## src/rtl/scratchmem_dma.sv

```systemverilog
// rtl/scratchmem_dma.sv - single-channel block copy/fill bus master for the scratchpad RAM
//
// Purpose: copies N words from src to dst (read then write per word), or
// fills N destination words with a constant. The slave's ack is level-type
// and stays high while select is held, so every access is followed by one
// idle bus cycle before the next one starts.
//
// Ports:
//   clk_i, rst_ni                 clock, asynchronous active-low reset
//   start_i, abort_i, mode_i      control (mode 0 = copy, 1 = fill)
//   src_adr_i, dst_adr_i          byte addresses (bits [1:0] ignored)
//   count_i, fill_dat_i           word count and fill word
//   busy_o, done_o, err_o         status (done is a pulse, err is sticky)
//   remain_o                      words not yet written
//   cs_o, cyc_o, stb_o, we_o,
//   sel_o, adr_o, dat_o           registered bus request
//   ack_i, dat_i                  slave response
module scratchmem_dma #(
  parameter int unsigned AW      = 32,
  parameter int unsigned CW      = 16,
  parameter int unsigned TIMEOUT = 255
) (
  input  logic          clk_i,
  input  logic          rst_ni,
  input  logic          start_i,
  input  logic          abort_i,
  input  logic          mode_i,
  input  logic [AW-1:0] src_adr_i,
  input  logic [AW-1:0] dst_adr_i,
  input  logic [CW-1:0] count_i,
  input  logic [31:0]   fill_dat_i,
  output logic          busy_o,
  output logic          done_o,
  output logic          err_o,
  output logic [CW-1:0] remain_o,
  output logic          cs_o,
  output logic          cyc_o,
  output logic          stb_o,
  output logic          we_o,
  output logic [3:0]    sel_o,
  output logic [AW-1:0] adr_o,
  output logic [31:0]   dat_o,
  input  logic          ack_i,
  input  logic [31:0]   dat_i
);

  localparam int unsigned TW = $clog2(TIMEOUT + 1);

  typedef enum logic [2:0] {IDLE, RD, WR, GAP, FIN} state_t;

  state_t        state_q, state_d;
  logic          mode_q, mode_d;
  logic [AW-1:0] src_q, src_d;
  logic [AW-1:0] dst_q, dst_d;
  logic [CW-1:0] remain_q, remain_d;
  logic [31:0]   fill_q, fill_d;
  logic [31:0]   data_q, data_d;
  logic [TW-1:0] tmo_q, tmo_d;
  logic          abort_pend_q, abort_pend_d;
  logic          busy_q, busy_d;
  logic          done_q, done_d;
  logic          err_q, err_d;
  logic          bus_q, bus_d;
  logic          we_q, we_d;
  logic [3:0]    sel_q, sel_d;
  logic [AW-1:0] adr_q, adr_d;
  logic [31:0]   wdat_q, wdat_d;

  logic          abort_now;
  logic          timeout_hit;
  logic          unused_lowbits;

  // Word alignment: the two low address bits never reach the bus.
  assign unused_lowbits = ^{src_adr_i[1:0], dst_adr_i[1:0]};

  // An abort seen this cycle counts the same as one already pending, so an
  // ack and an abort in the same cycle finish the access and then stop.
  assign abort_now   = abort_pend_q | abort_i;
  assign timeout_hit = (tmo_q == TW'(TIMEOUT - 1));

  always_comb begin
    state_d      = state_q;
    mode_d       = mode_q;
    src_d        = src_q;
    dst_d        = dst_q;
    remain_d     = remain_q;
    fill_d       = fill_q;
    data_d       = data_q;
    tmo_d        = tmo_q;
    abort_pend_d = abort_pend_q;
    busy_d       = busy_q;
    done_d       = 1'b0;
    err_d        = err_q;
    bus_d        = bus_q;
    we_d         = we_q;
    adr_d        = adr_q;
    wdat_d       = wdat_q;

    if (busy_q && abort_i) begin
      abort_pend_d = 1'b1;
    end

    case (state_q)
      IDLE: begin
        if (start_i) begin
          mode_d       = mode_i;
          src_d        = {src_adr_i[AW-1:2], 2'b00};
          dst_d        = {dst_adr_i[AW-1:2], 2'b00};
          remain_d     = count_i;
          fill_d       = fill_dat_i;
          err_d        = 1'b0;
          busy_d       = 1'b1;
          abort_pend_d = 1'b0;
          tmo_d        = '0;
          if (count_i == '0) begin
            state_d = FIN;
          end else if (mode_i) begin
            state_d = WR;
            bus_d   = 1'b1;
            we_d    = 1'b1;
            adr_d   = {dst_adr_i[AW-1:2], 2'b00};
            wdat_d  = fill_dat_i;
          end else begin
            state_d = RD;
            bus_d   = 1'b1;
            we_d    = 1'b0;
            adr_d   = {src_adr_i[AW-1:2], 2'b00};
          end
        end
      end

      RD: begin
        if (ack_i) begin
          data_d  = dat_i;
          bus_d   = 1'b0;
          // A read completed under abort skips its write entirely.
          state_d = abort_now ? FIN : GAP;
        end else if (timeout_hit) begin
          bus_d   = 1'b0;
          err_d   = 1'b1;
          state_d = FIN;
        end else begin
          tmo_d = tmo_q + TW'(1);
        end
      end

      WR: begin
        if (ack_i) begin
          bus_d    = 1'b0;
          remain_d = remain_q - CW'(1);
          src_d    = src_q + AW'(4);
          dst_d    = dst_q + AW'(4);
          state_d  = (remain_q == CW'(1) || abort_now) ? FIN : GAP;
        end else if (timeout_hit) begin
          bus_d   = 1'b0;
          err_d   = 1'b1;
          state_d = FIN;
        end else begin
          tmo_d = tmo_q + TW'(1);
        end
      end

      GAP: begin
        // Select is low for this one cycle so the slave's ack can clear.
        tmo_d = '0;
        if (abort_now) begin
          state_d = FIN;
        end else if (mode_q || !we_q) begin
          // Fill always writes; copy writes right after its read.
          state_d = WR;
          bus_d   = 1'b1;
          we_d    = 1'b1;
          adr_d   = dst_q;
          wdat_d  = mode_q ? fill_q : data_q;
        end else begin
          state_d = RD;
          bus_d   = 1'b1;
          we_d    = 1'b0;
          adr_d   = src_q;
        end
      end

      FIN: begin
        done_d       = 1'b1;
        busy_d       = 1'b0;
        abort_pend_d = 1'b0;
        state_d      = IDLE;
      end

      default: begin
        bus_d   = 1'b0;
        state_d = IDLE;
      end
    endcase

    sel_d = bus_d ? 4'hF : 4'h0;
  end

  always_ff @(posedge clk_i or negedge rst_ni) begin
    if (!rst_ni) begin
      state_q      <= IDLE;
      mode_q       <= 1'b0;
      src_q        <= '0;
      dst_q        <= '0;
      remain_q     <= '0;
      fill_q       <= '0;
      data_q       <= '0;
      tmo_q        <= '0;
      abort_pend_q <= 1'b0;
      busy_q       <= 1'b0;
      done_q       <= 1'b0;
      err_q        <= 1'b0;
      bus_q        <= 1'b0;
      we_q         <= 1'b0;
      sel_q        <= 4'h0;
      adr_q        <= '0;
      wdat_q       <= '0;
    end else begin
      state_q      <= state_d;
      mode_q       <= mode_d;
      src_q        <= src_d;
      dst_q        <= dst_d;
      remain_q     <= remain_d;
      fill_q       <= fill_d;
      data_q       <= data_d;
      tmo_q        <= tmo_d;
      abort_pend_q <= abort_pend_d;
      busy_q       <= busy_d;
      done_q       <= done_d;
      err_q        <= err_d;
      bus_q        <= bus_d;
      we_q         <= we_d;
      sel_q        <= sel_d;
      adr_q        <= adr_d;
      wdat_q       <= wdat_d;
    end
  end

  assign busy_o   = busy_q;
  assign done_o   = done_q;
  assign err_o    = err_q;
  assign remain_o = remain_q;
  assign cs_o     = bus_q;
  assign cyc_o    = bus_q;
  assign stb_o    = bus_q;
  assign we_o     = we_q;
  assign sel_o    = sel_q;
  assign adr_o    = adr_q;
  assign dat_o    = wdat_q;

endmodule

```

## config.mk

```make
export PLATFORM = ihp-sg13g2
export DESIGN_NAME = scratchmem_dma
export DESIGN_NICKNAME = d
export VERILOG_FILES = /design/src/rtl/scratchmem_dma.sv
export SDC_FILE = /design/constraint.sdc
export NUM_CORES = 1
export LEC_CHECK = 0
export BUFFER_PORTS_ARGS = -buffer_cell sg13g2_buf_2
export CAP_MARGIN = 20
export CORE_MARGIN = 20
export CORE_UTILIZATION = 45
export DETAILED_ROUTE_END_ITERATION = 8
export PLACE_DENSITY = 0.71
export SLEW_MARGIN = 20
export SYNTH_ARGS = -nofsm -noshare
export SYNTH_HDL_FRONTEND = slang
export SYNTH_SLANG_ARGS = --single-unit
```

## constraint.sdc

```tcl
create_clock -name clk_i -period 3.8 [get_ports clk_i]
set_clock_uncertainty 0.2 [all_clocks]
set_input_delay 0.38 -clock clk_i [delete_from_list [all_inputs] [get_ports clk_i]]
set_output_delay 0.38 -clock clk_i [all_outputs]
set_load 0.01 [all_outputs]
```

After elaboration in Yosys (flattened, before gate mapping). Index checks and enable logic that the tools add are counted. Widths: inputs -> output; s select.

Register bits after elaboration: 230. Output and inout bits: 91. Word-level logic and storage cells: 117.

Add/sub/neg operators: 4. Equal/unequal tests: 15. Mux-type cells: 60. Bitwise operators: 1. Reductions and logical operators: 20.

Operator list (number): $mux 32 (15); $pmux 32 s2 (4); $add 32x3->32 const B (2); $mux 16 (2); $pmux 16 s2 (1); $mux 3 (8); $mux 8 (3); $pmux 8 s3 (1); $mux 1 (17); $eq 16x1->1 const B (1); $logic_not 16->1 (1); $ne 2x2->1 const B (8); $sub 16x1->16 const B (1); $pmux 3 s4 (1); $reduce_and 4->1 (3); $add 8x1->8 const B (1); $eq 8x8->1 const B (1); $pmux 1 s2 (4); $reduce_bool 2->1 (4); $eq 3x2->1 const B (2); $reduce_and 2->1 (3); $reduce_and 6->1 (1); $mux 2 (2); $mux 4 (1); other kinds (12) (13).

Logic depth before layout (Yosys ltp). Gate-level depths: netlist of the first run.

Depth after elaboration: 5. Gate-level depth with buffers: 9.

Least setup slack after synthesis of the first run. No wires, ideal clock.

Kind: input port to flip-flop. Start point: input port count_i[7]. End point: register wdat_q[0], in the netlist dat_o[0]. Arrival: 1.248 ns. Data required time: 3.482 ns. Path slack: 2.234 ns. Stages: 8. Cell sequence: nor4_1 > nand4_1 > buf_1 > nand2_1 > a221oi_1 > buf_2 > buf_4 > mux2_1.

Word-level cells in the longest chain between the ends: 3.

Ends and longest elaborated chain: start: declaration (RTL line 30) `input logic [CW-1:0] count_i,`; $logic_not 16->1 (RTL line 115) `if (count_i == '0) begin`; $ne 2x2->1 (no line); $reduce_and 6->1 (no line); end signal: assignment (RTL line 235) `wdat_q <= wdat_d;`; end: declaration (RTL line 67) `logic [31:0] wdat_q, wdat_d;`.

No other way between the ends. A chain may end at the register's enable or synchronous reset.

Worst setup path in the final report of the first run.
Start point: register state_q[1]. End point: register wdat_q[25], in the netlist dat_o[25].

Word-level cells in the longest chain between the ends: 3. Elaborated cells on any way between the ends: 10. Classes of those cells: eq/ne (6); mux (1); reduce/logical (3).

Ends and longest elaborated chain: start: declaration (RTL line 51) `state_t state_q, state_d;`; start signal: assignment (RTL line 219) `state_q <= state_d;`; $eq 3x2->1 or $logic_not 3->1 (tied branches) (RTL line 103) `case (state_q)`; $ne 2x2->1 (no line) or $reduce_bool 2->1 (tied branches); $reduce_and 6->1 (no line).

Parallel ways exist; a longest one is shown, timed or not.

==> flow_metrics.py, run 1 <==
metrics = {
    "yosys": {
        "yosysSeqAreaShare_pct": 47.5,
        "syn-cell-area_sq_um": 22700,
        "synth.top_cell.area_share_pct": 47.5,
        "yosysTopAreaCell": "dfrbpq_1",
        "ys_seq_elements": 220,
        "synthTopCellsByArea": "dfrbpq_1 (47%), mux2_1 (13%), o21ai_1 (6.7%), a21oi_1 (4.6%), nand2_1 (4.1%)",
        "synth_area_per_cell_sq_um": 16.3,
        "ys_types": 32,
        "synth_cells": 1392,
        "synth_warnings": 1,
    },
    "sta": {
        "maxSlewViolCount": 0,
        "hold_violations": 0,
        "whs_ps": 64.3,
        "fin_crit_sh_pct": 66.3,
        "max_freq_ghz": 0.397,
        "tightest_slew_ps": 842,
        "fin_ws_ps": 1280,
        "period_needed_ps": 2520,
        "final-setup-viol-count": 0,
        "slew_headroom_pct": 66.4,
        "drv_fanout": 0,
        "fin_tns_setup_ps": 0,
        "rsz0062_at_grt": "false",
    },
    "critical_path": {
        "required_ps": 3780,
        "slowest_delay_ps": 450,
        "cp.depth": 8,
        "slowest_stage": "a221oi_1",
        "crit_buf_inv": 4,
        "critPathKind": "flip-flop to flip-flop",
        "end_kind": "flip-flop",
        "arrival_ps": 2500,
        "rr_worst_depth": 8,
        "critical_path.top_delay_family": "buffers and inverters",
        "path_max_fanout": 8,
        "crit_chain": "buf_1 > inv_1 > nor2_2 > a21oi_1 > a221oi_1 > buf_1 > buf_1 > mux2_1",
        "crit_top_cell": "buf_1",
        "critPathLaunchType": "flip-flop",
    },
    "drt": {
        "num_vias": 10861,
        "wl_mm": 52.6,
        "drt_iter0_drc": 632,
        "drc": 0,
        "viasPerCell": 6.50,
        "ant_nets": 0,
        "dr.pass1.iters": 4,
        "wire_per_inst_um": 31.5,
    },
    "cts": {
        "cts-root-buf": "buf_8",
        "clock_sinks": 220,
        "cts_made_buffers": 33,
        "cts_tree": "done",
        "cts_max_level": 2,
        "cts_resized": 0,
        "postCtsSetupRepairBufs": 0,
        "clock_latency_ps": 310,
        "hold_buffers": 0,
        "cts_max_path_buffers": 3,
        "path_clk_slew_ps": 30,
    },
    "placed_design": {
        "place_inst": 1636,
        "place_hpwl_mm": 42.7,
        "routabilityCongestion": 0.551,
        "io_buffer_count": 234,
        "dpl_cell_area_sq_um": 24800,
        "dp_slack_ps": 1240,
    },
    "global_route": {
        "grt_max_degree": 9,
        "grt-ovfl-total": 0,
        "grt_usage_pct": 9.64,
        "first_global_vias": 11318,
        "antenna_found_initial": 0,
        "grt_pass1_wl_mm": 79.4,
    },
    "pwr": {
        "peakVddDrop_mv": 6.48,
        "p_leak_nw": 1590,
        "power.density_nw_per_um2": 392,
    },
    "floorplan": {
        "io_pins": 241,
        "core.rowCount": 58,
        "start_util_pct": 46.2,
        "die_h_um": 265,
        "die_w_um": 265,
        "die_area_sq_um": 70000,
        "core_area_sq_um": 49100,
        "taps": 0,
    },
    "finish": {
        "area.growth.synth_to_final_pct": 15.2,
        "final_cell_mix": "buf_2 (235), dfrbpq_1 (220), o21ai_1 (168)",
        "fillers": 2770,
        "nets": 1821,
        "fin_area_sq_um": 26200,
        "final_common_cell": "buf_2",
        "final_cells": 1670,
        "diodes": 0,
        "layout-drive-gt1-share_pct": 16.6,
    },
    "hold_path": {
        "hold_path_class": "primary input to flip-flop",
        "holdPathStages": 3,
    },
    "outcome": {
        "status": "completed",
    },
    "job": {
        "max_cap_viol_count": 0,
    },
}
-- synth_stat cells (all sizes together) --
master	number
and4	6
nand2	128
nand3b	2
o21ai	168
a221oi	16
or3	4
and2	45
or2	9
a21o	13
xnor2	1
and3	17
mux2	161
nor4	20
nor2b	38
a22oi	39
nand4	22
a21oi	114
dfrbpq	220
or4	7
nor3	27
nand3	47
buf	142
inv	48
nand2b	15
tielo	1
nor2	82
-- final timing paths --
| kind | slack, ps | startpoint | to |
|---|---|---|---|
| setup reg to reg | 1280 | state_q[1] | dat_o[25] |
| setup / recovery | 1280 | state_q[1] | dat_o[25] |
| hold reg to reg | 80 | abort_pend_q | abort_pend_q |
| max in group asynchronous | 2320 | rst_ni | dat_o[6] |
| hold / removal | 60 | count_i[0] | remain_o[0] |
| min in group asynchronous | 130 | rst_ni | data_q[15] |
-- worst min-delay path: cells and delay by family --
family	cells	cell delay [ps]
compound gates	1	50
simple gates	1	40
buf+inv	1	60
-- state kept, by name, indices dropped and copies added, names as in the netlist, 8 cells and up --
register,cells
dst_q,30
src_q,30
adr_o,30
dat_o,32
tmo_q,8
remain_o,16
fill_q,32
data_q,32
-- routing by layer --
metal | part of all wire [%] | wire length, um | up-vias | track usage (%)
Metal1 | - | - | 5592 | -
Metal2 | 49 | 25900 | 4993 | 22.6
Metal3 | 47 | 24800 | 270 | 16.4
Metal4 | 3.5 | 1830 | 6 | 0.254
Metal5 | 0.061 | 32 | - | 0
-- through the flow --
| step | utilization, % | power [W] |
|---|---|---|
| finish | 53.2 | 0.0103 |
| global route | 53.2 | 0.0108 |
| CTS | 53.2 | 0.0103 |
| detailed placement | 50.4 | 0.00842 |
| global placement | 50.4 | 0.00833 |
| floorplan | - | 0.00736 |
-- report_power, final --
part           switching [W]  internal [W]
registers           0.000552       0.00467
clock network       0.000666       0.00116
logic                0.00167       0.00152
-- layout make-up --
class | count | area, sq um | share of cell area (%)
sequential | 220 | 10800 | 41.2
multi-input combinational | 981 | 10500 | 40.1
timing repair buffer | 385 | 3230 | 12.3
clock buffer | 33 | 1390 | 5.30
inverter | 48 | 261 | 0.998
tie | 2 | 14.5 | 0.0555
clock inverter | 1 | 10.9 | 0.0416
-- logic make-up (layout without fill, tap and decap cells) --
group                  Yosys count  count (layout)  share of synthesized area (%)
buffers and inverters          190             467                           6.32
multiplexers                   161             161                           12.9
AND/OR/NAND/NOR                469             469                           18.4
AO/OA/AOI/OAI                  350             350                           14.9
other                            1               2                         0.0320
flip-flops                     220             220                           47.5
XOR/XNOR                         1               1                         0.0639
No activity file was read; power rests on OpenSTA's default activity.
==> run 2, diff against run 1 <==
Settings changed: PLACE_DENSITY 0.71 to 0.74.
Clock period 3.8 ns to 2.3 ns, I/O delays scaled along.
==> run 2 against run 1 <==
Against the previous run: final cell count rose by 10%; critical path type is now primary input to flip-flop; setup slack got worse by 1200 ps; flip-flop and latch count stayed put; largest power group unchanged; critical path depth unchanged; largest cell class unchanged; combinational power increased by 77%; routed wire length is 12% higher; power up 70%.
==> flow_metrics.py, run 2 (same netlist as run 1, synthesis figures left out) <==
metrics = {
    "sta": {
        "period_needed_ps": 2220,
        "fin_crit_sh_pct": 96.4,
        "final-setup-viol-count": 0,
        "fin_tns_setup_ps": 0,
        "tightest_slew_ps": 884,
        "drv_fanout": 0,
        "hold_violations": 0,
        "slew_headroom_pct": 64.7,
        "rsz0062_at_grt": "false",
        "max_freq_ghz": 0.451,
        "maxSlewViolCount": 0,
    },
    "pwr": {
        "p_comb_share_pct": 32.5,
        "p_leak_nw": 1510,
        "power.total_w": 0.0174,
        "peakVddDrop_mv": 11.8,
        "switching_share_pct": 28.8,
        "pwr-share-seq_pct": 50.0,
        "netSwitchingPower_w": 0.00500,
        "intPower_w": 0.0124,
        "clkPwrFrac_pct": 17.5,
        "power.density_nw_per_um2": 606,
    },
    "floorplan": {
        "core.rowCount": 58,
        "start_util_pct": 46.2,
        "taps": 0,
        "die_h_um": 265,
        "io_pins": 241,
        "die_area_sq_um": 70000,
        "die_w_um": 265,
        "core_area_sq_um": 49100,
    },
    "finish": {
        "nets": 1988,
        "final_common_cell": "buf_2",
        "layout-drive-gt1-share_pct": 16.0,
        "diodes": 0,
        "fin_area_sq_um": 28700,
        "area.growth.synth_to_final_pct": 26.3,
        "final_cell_mix": "buf_2 (243), dfrbpq_1 (220), buf_1 (169)",
    },
    "cts": {
        "cts-root-buf": "buf_8",
        "clock_sinks": 220,
        "postCtsSetupRepairBufs": 0,
        "cts_max_level": 2,
        "cts_made_buffers": 33,
        "path_clk_slew_ps": 30,
        "cts_max_path_buffers": 3,
        "clock_latency_ps": 310,
        "cts_tree": "done",
    },
    "outcome": {
        "status": "completed",
    },
    "placed_design": {
        "place_hpwl_mm": 44.1,
        "dpl_cell_area_sq_um": 25100,
        "io_buffer_count": 234,
        "routabilityCongestion": 0.560,
    },
    "drt": {
        "drc": 0,
        "dr.pass1.iters": 5,
        "num_vias": 12117,
        "wire_per_inst_um": 32.2,
        "ant_nets": 0,
        "drt_iter0_drc": 780,
        "viasPerCell": 6.60,
        "wl_mm": 59.1,
    },
    "job": {
        "max_cap_viol_count": 0,
    },
    "global_route": {
        "first_global_vias": 11919,
        "grt_max_degree": 9,
        "grt-ovfl-total": 0,
        "grt_pass1_wl_mm": 87.9,
        "antenna_found_initial": 0,
        "grt_usage_pct": 10.7,
    },
    "critical_path": {
        "required_ps": 2280,
        "end_kind": "flip-flop",
        "critPathLaunchType": "primary input",
        "critPathKind": "primary input to flip-flop",
        "arrival_ps": 2190,
        "path_max_fanout": 8,
    },
    "hold_path": {
        "hold_path_class": "primary input to asynchronous set/reset pin",
    },
}
-- run 2: changes by cell type in the layout (fill, tap and decap cells not counted), sizes merged --
cell	delta
buf	+36
dlygate4sd3	+131
-- run 2: per-stage QoR --
| stage | setup WS (ps) | instances | hold slack, ps | util, % |
|---|---|---|---|---|
| after floorplan | 829 | 1393 | 62.1 | - |
| after global placement | 197 | 1672 | 73.1 | 51.2 |
| after detailed placement | 176 | 1672 | 81.0 | 51.2 |
| after CTS | 149 | 1836 | 0.784 | 58.3 |
| after global routing | 42.7 | 1837 | 5.95 | 58.4 |
| final | 83.9 | 1837 | 23.4 | 58.4 |
-- run 2: final timing paths --
check                              from      endpoint  slack (ps)  depth (start not counted)
setup / recovery             count_i[7]     dat_o[19]          80                          8
hold / removal                   rst_ni      adr_o[6]          20                          1
setup reg to reg             state_q[0]     dat_o[19]         170                          5
hold reg to reg            abort_pend_q  abort_pend_q          90                          2
max in group asynchronous        rst_ni     fill_q[3]        1240                          4
min in group clk_i         dst_adr_i[8]      dst_q[8]          20                          4
-- run 2: area by class of cell --
class	count	area [sq um]
Clock buffer	33	1390
Clock inverter	1	10.9
Fill cell	2502	20500
Inverter	48	261
Multi-Input combinational cell	981	10500
Sequential cell	220	10800
Tie cell	2	14.5
Timing Repair Buffer	552	5740
-- run 2: routing by layer --
metal	global-route usage [%]	wire length (um)	part of all wire (%)	vias up
Metal1	-	-	-	5934
Metal2	25.8	28600	48	5612
Metal3	17.3	26800	45	561
Metal4	0.862	3700	6.3	10
Metal5	0	45	0.076	-
-- run 2: what timing repair did --
| item | in CTS | in global routing |
|---|---|---|
| resized for setup | 0 | 0 |
| hold buffers | 130 | 1 |
| hold endpoints to repair | 143 | 1 |
-- run 2: critical path, stage by stage --
cell and delay [ps]:
dlygate4sd3_1 360, buf_2 90, nor4_1 60, nand4_1 120
nand2_1 80, a221oi_1 720, buf_4 350, mux2_1 190
-- run 2: power by group through the flow --
stage | Sequential (W) | Clock (W) | Combinational, W
floorplan | 0.00843 | 0 | 0.00373
global placement | 0.00864 | 0 | 0.00527
detailed placement | 0.00869 | 0 | 0.00541
CTS | 0.00866 | 0.00304 | 0.00558
global route | 0.00885 | 0.00319 | 0.00619
finish | 0.00869 | 0.00304 | 0.00566
==> run 3, diff against run 2 <==
==> constraint.sdc (replaced) <==
create_clock -name clk_i -period 2.3 [get_ports clk_i]
set_clock_uncertainty 0.2 [all_clocks]
set_input_delay 0.46 -clock clk_i [delete_from_list [all_inputs] [get_ports clk_i]]
set_output_delay 0.46 -clock clk_i [all_outputs]
set_load 0.01 [all_outputs]
==> run 3 against run 2 <==
Against the previous run: sequential share of layout area increased by 3.1 points; die area unchanged; power is 1.4% lower; largest power group unchanged.
==> flow_metrics.py, run 3 (same netlist as run 1, synthesis figures left out) <==
metrics = {
    "outcome": {
        "status": "completed",
    },
    "drt": {
        "metal3WireLength_mm": 25.9,
        "wl_metal4_mm": 2.48,
        "num_vias": 11329,
        "dr.pass1.iters": 5,
        "drt_iter0_drc": 670,
        "ant_nets": 0,
        "metal2_length_mm": 26.5,
        "wire_per_inst_um": 32.2,
        "drc": 0,
        "viasPerCell": 6.65,
        "wl_mm": 54.9,
    },
    "cts": {
        "clock_sinks": 220,
        "cts_max_path_buffers": 3,
        "cts_tree": "done",
        "clock_latency_ps": 300,
        "cts-root-buf": "buf_8",
        "cts_max_level": 2,
        "cts_made_buffers": 33,
        "hold_buffers": 0,
        "path_clk_slew_ps": 30,
        "postCtsSetupRepairBufs": 0,
        "cts_resized": 0,
    },
    "placed_design": {
        "dp_slack_ps": 151,
        "place_hpwl_mm": 44.4,
        "routabilityCongestion": 0.563,
        "place_inst": 1669,
        "io_buffer_count": 234,
    },
    "finish": {
        "final_cells": 1703,
        "finish.utilization_pct": 53.9,
        "nets": 1854,
        "final_cell_mix": "buf_2 (260), dfrbpq_1 (220), o21ai_1 (168)",
        "final_common_cell": "buf_2",
        "layout-drive-gt1-share_pct": 18.1,
        "diodes": 0,
        "area.growth.synth_to_final_pct": 16.7,
        "fillers": 2657,
    },
    "floorplan": {
        "die_w_um": 265,
        "taps": 0,
        "core_area_sq_um": 49100,
        "die_h_um": 265,
        "die_area_sq_um": 70000,
        "core.rowCount": 58,
        "start_util_pct": 46.2,
        "io_pins": 241,
    },
    "critical_path": {
        "critPathLaunchType": "flip-flop",
        "arrival_ps": 2010,
        "crit_buf_inv": 2,
        "path_max_fanout": 8,
        "r2r-end": "adr_o[10]",
        "critical_path.top_delay_family": "simple AND/OR/NAND/NOR gates",
        "required_ps": 2280,
        "slowest_delay_ps": 430,
        "slowest_stage": "nor2_1",
        "r2r_setup_slack_ps": 270,
        "end_kind": "flip-flop",
        "crit_chain": "inv_1 > nor2_2 > a21oi_1 > nor2_1 > buf_2 > mux2_1",
        "critPathKind": "flip-flop to flip-flop",
        "timing.rr.start": "state_q[1]",
        "rr_worst_depth": 6,
    },
    "global_route": {
        "grt_pass1_wl_mm": 81.7,
        "first_global_vias": 11495,
        "antenna_found_initial": 0,
        "grt_usage_pct": 9.97,
        "grt_max_degree": 9,
        "grt-ovfl-total": 0,
    },
    "sta": {
        "period_needed_ps": 2030,
        "hold_violations": 0,
        "maxSlewViolCount": 0,
        "drv_fanout": 0,
        "fin_ws_ps": 267,
        "rsz0062_at_grt": "false",
        "fin_tns_setup_ps": 0,
        "fin_crit_sh_pct": 88.4,
        "slew_headroom_pct": 79.8,
        "final-setup-viol-count": 0,
        "tightest_slew_ps": 506,
        "max_freq_ghz": 0.492,
    },
    "pwr": {
        "netSwitchingPower_w": 0.00490,
        "p_comb_share_pct": 31.9,
        "p_leak_nw": 1590,
        "intPower_w": 0.0123,
        "power.density_nw_per_um2": 647,
        "switching_share_pct": 28.5,
        "pwr-share-seq_pct": 50.5,
        "peakVddDrop_mv": 8.61,
        "power.total_w": 0.0172,
        "clkPwrFrac_pct": 17.6,
    },
    "job": {
        "max_cap_viol_count": 0,
    },
    "hold_path": {
        "holdPathStages": 2,
        "hold_path_class": "flip-flop to flip-flop",
        "min_to": "abort_pend_q",
        "min_from": "abort_pend_q",
    },
}
## run 3: worst max-delay path by stage
stage                      from         to  slack, ps  cells after the start
floorplan            count_i[7]   dat_o[0]        650                      8
global placement     count_i[7]  dat_o[19]        150                      9
detailed placement  count_i[14]  dat_o[12]        150                      9
CTS                  state_q[1]  adr_o[10]        270                      6
global route         state_q[1]  dat_o[12]        110                      7
finish               state_q[1]  adr_o[10]        270                      6
## run 3: cell type report
class	instances	area [sq um]	share of cell area, %
inverters	48	261	0.986
clock buffers	33	1390	5.24
repair buffers	418	3570	13.5
flip-flops and latches	220	10800	40.7
clock inverters	1	10.9	0.0411
multi-input cells	981	10500	39.6
tie cells	2	14.5	0.0548
## run 3: worst register-to-register path, stage by stage (launching register included)
cell and delay [ps]:
dfrbpq_1 250, inv_1 170, nor2_2 230, a21oi_1 170, nor2_1 430, buf_2 270
mux2_1 200
## run 3: metrics by stage
step | cell area [sq um] | hold slack [ps]
2_1_floorplan | 22700 | 62.1
3_3_place_gp | 25100 | 73.3
3_5_place_dp | 25100 | 75.9
4_1_cts | 26500 | 85.1
5_1_grt | 26500 | 97.8
6_report | 26500 | 89.8
## run 3: routing by layer
metal | global-route usage [%] | share of wire (%)
Metal5 | 0 | 0.095
Metal4 | 0.254 | 4.5
Metal3 | 16.9 | 47
Metal2 | 23.4 | 48
## run 3: power by group through the flow
stage	Sequential, W	Clock, W	Combinational [W]
global route	0.00883	0.00315	0.00595
finish	0.00867	0.00301	0.00547
detailed placement	0.00870	0	0.00540
global placement	0.00864	0	0.00526
floorplan	0.00843	0	0.00373
CTS	0.00867	0.00303	0.00544
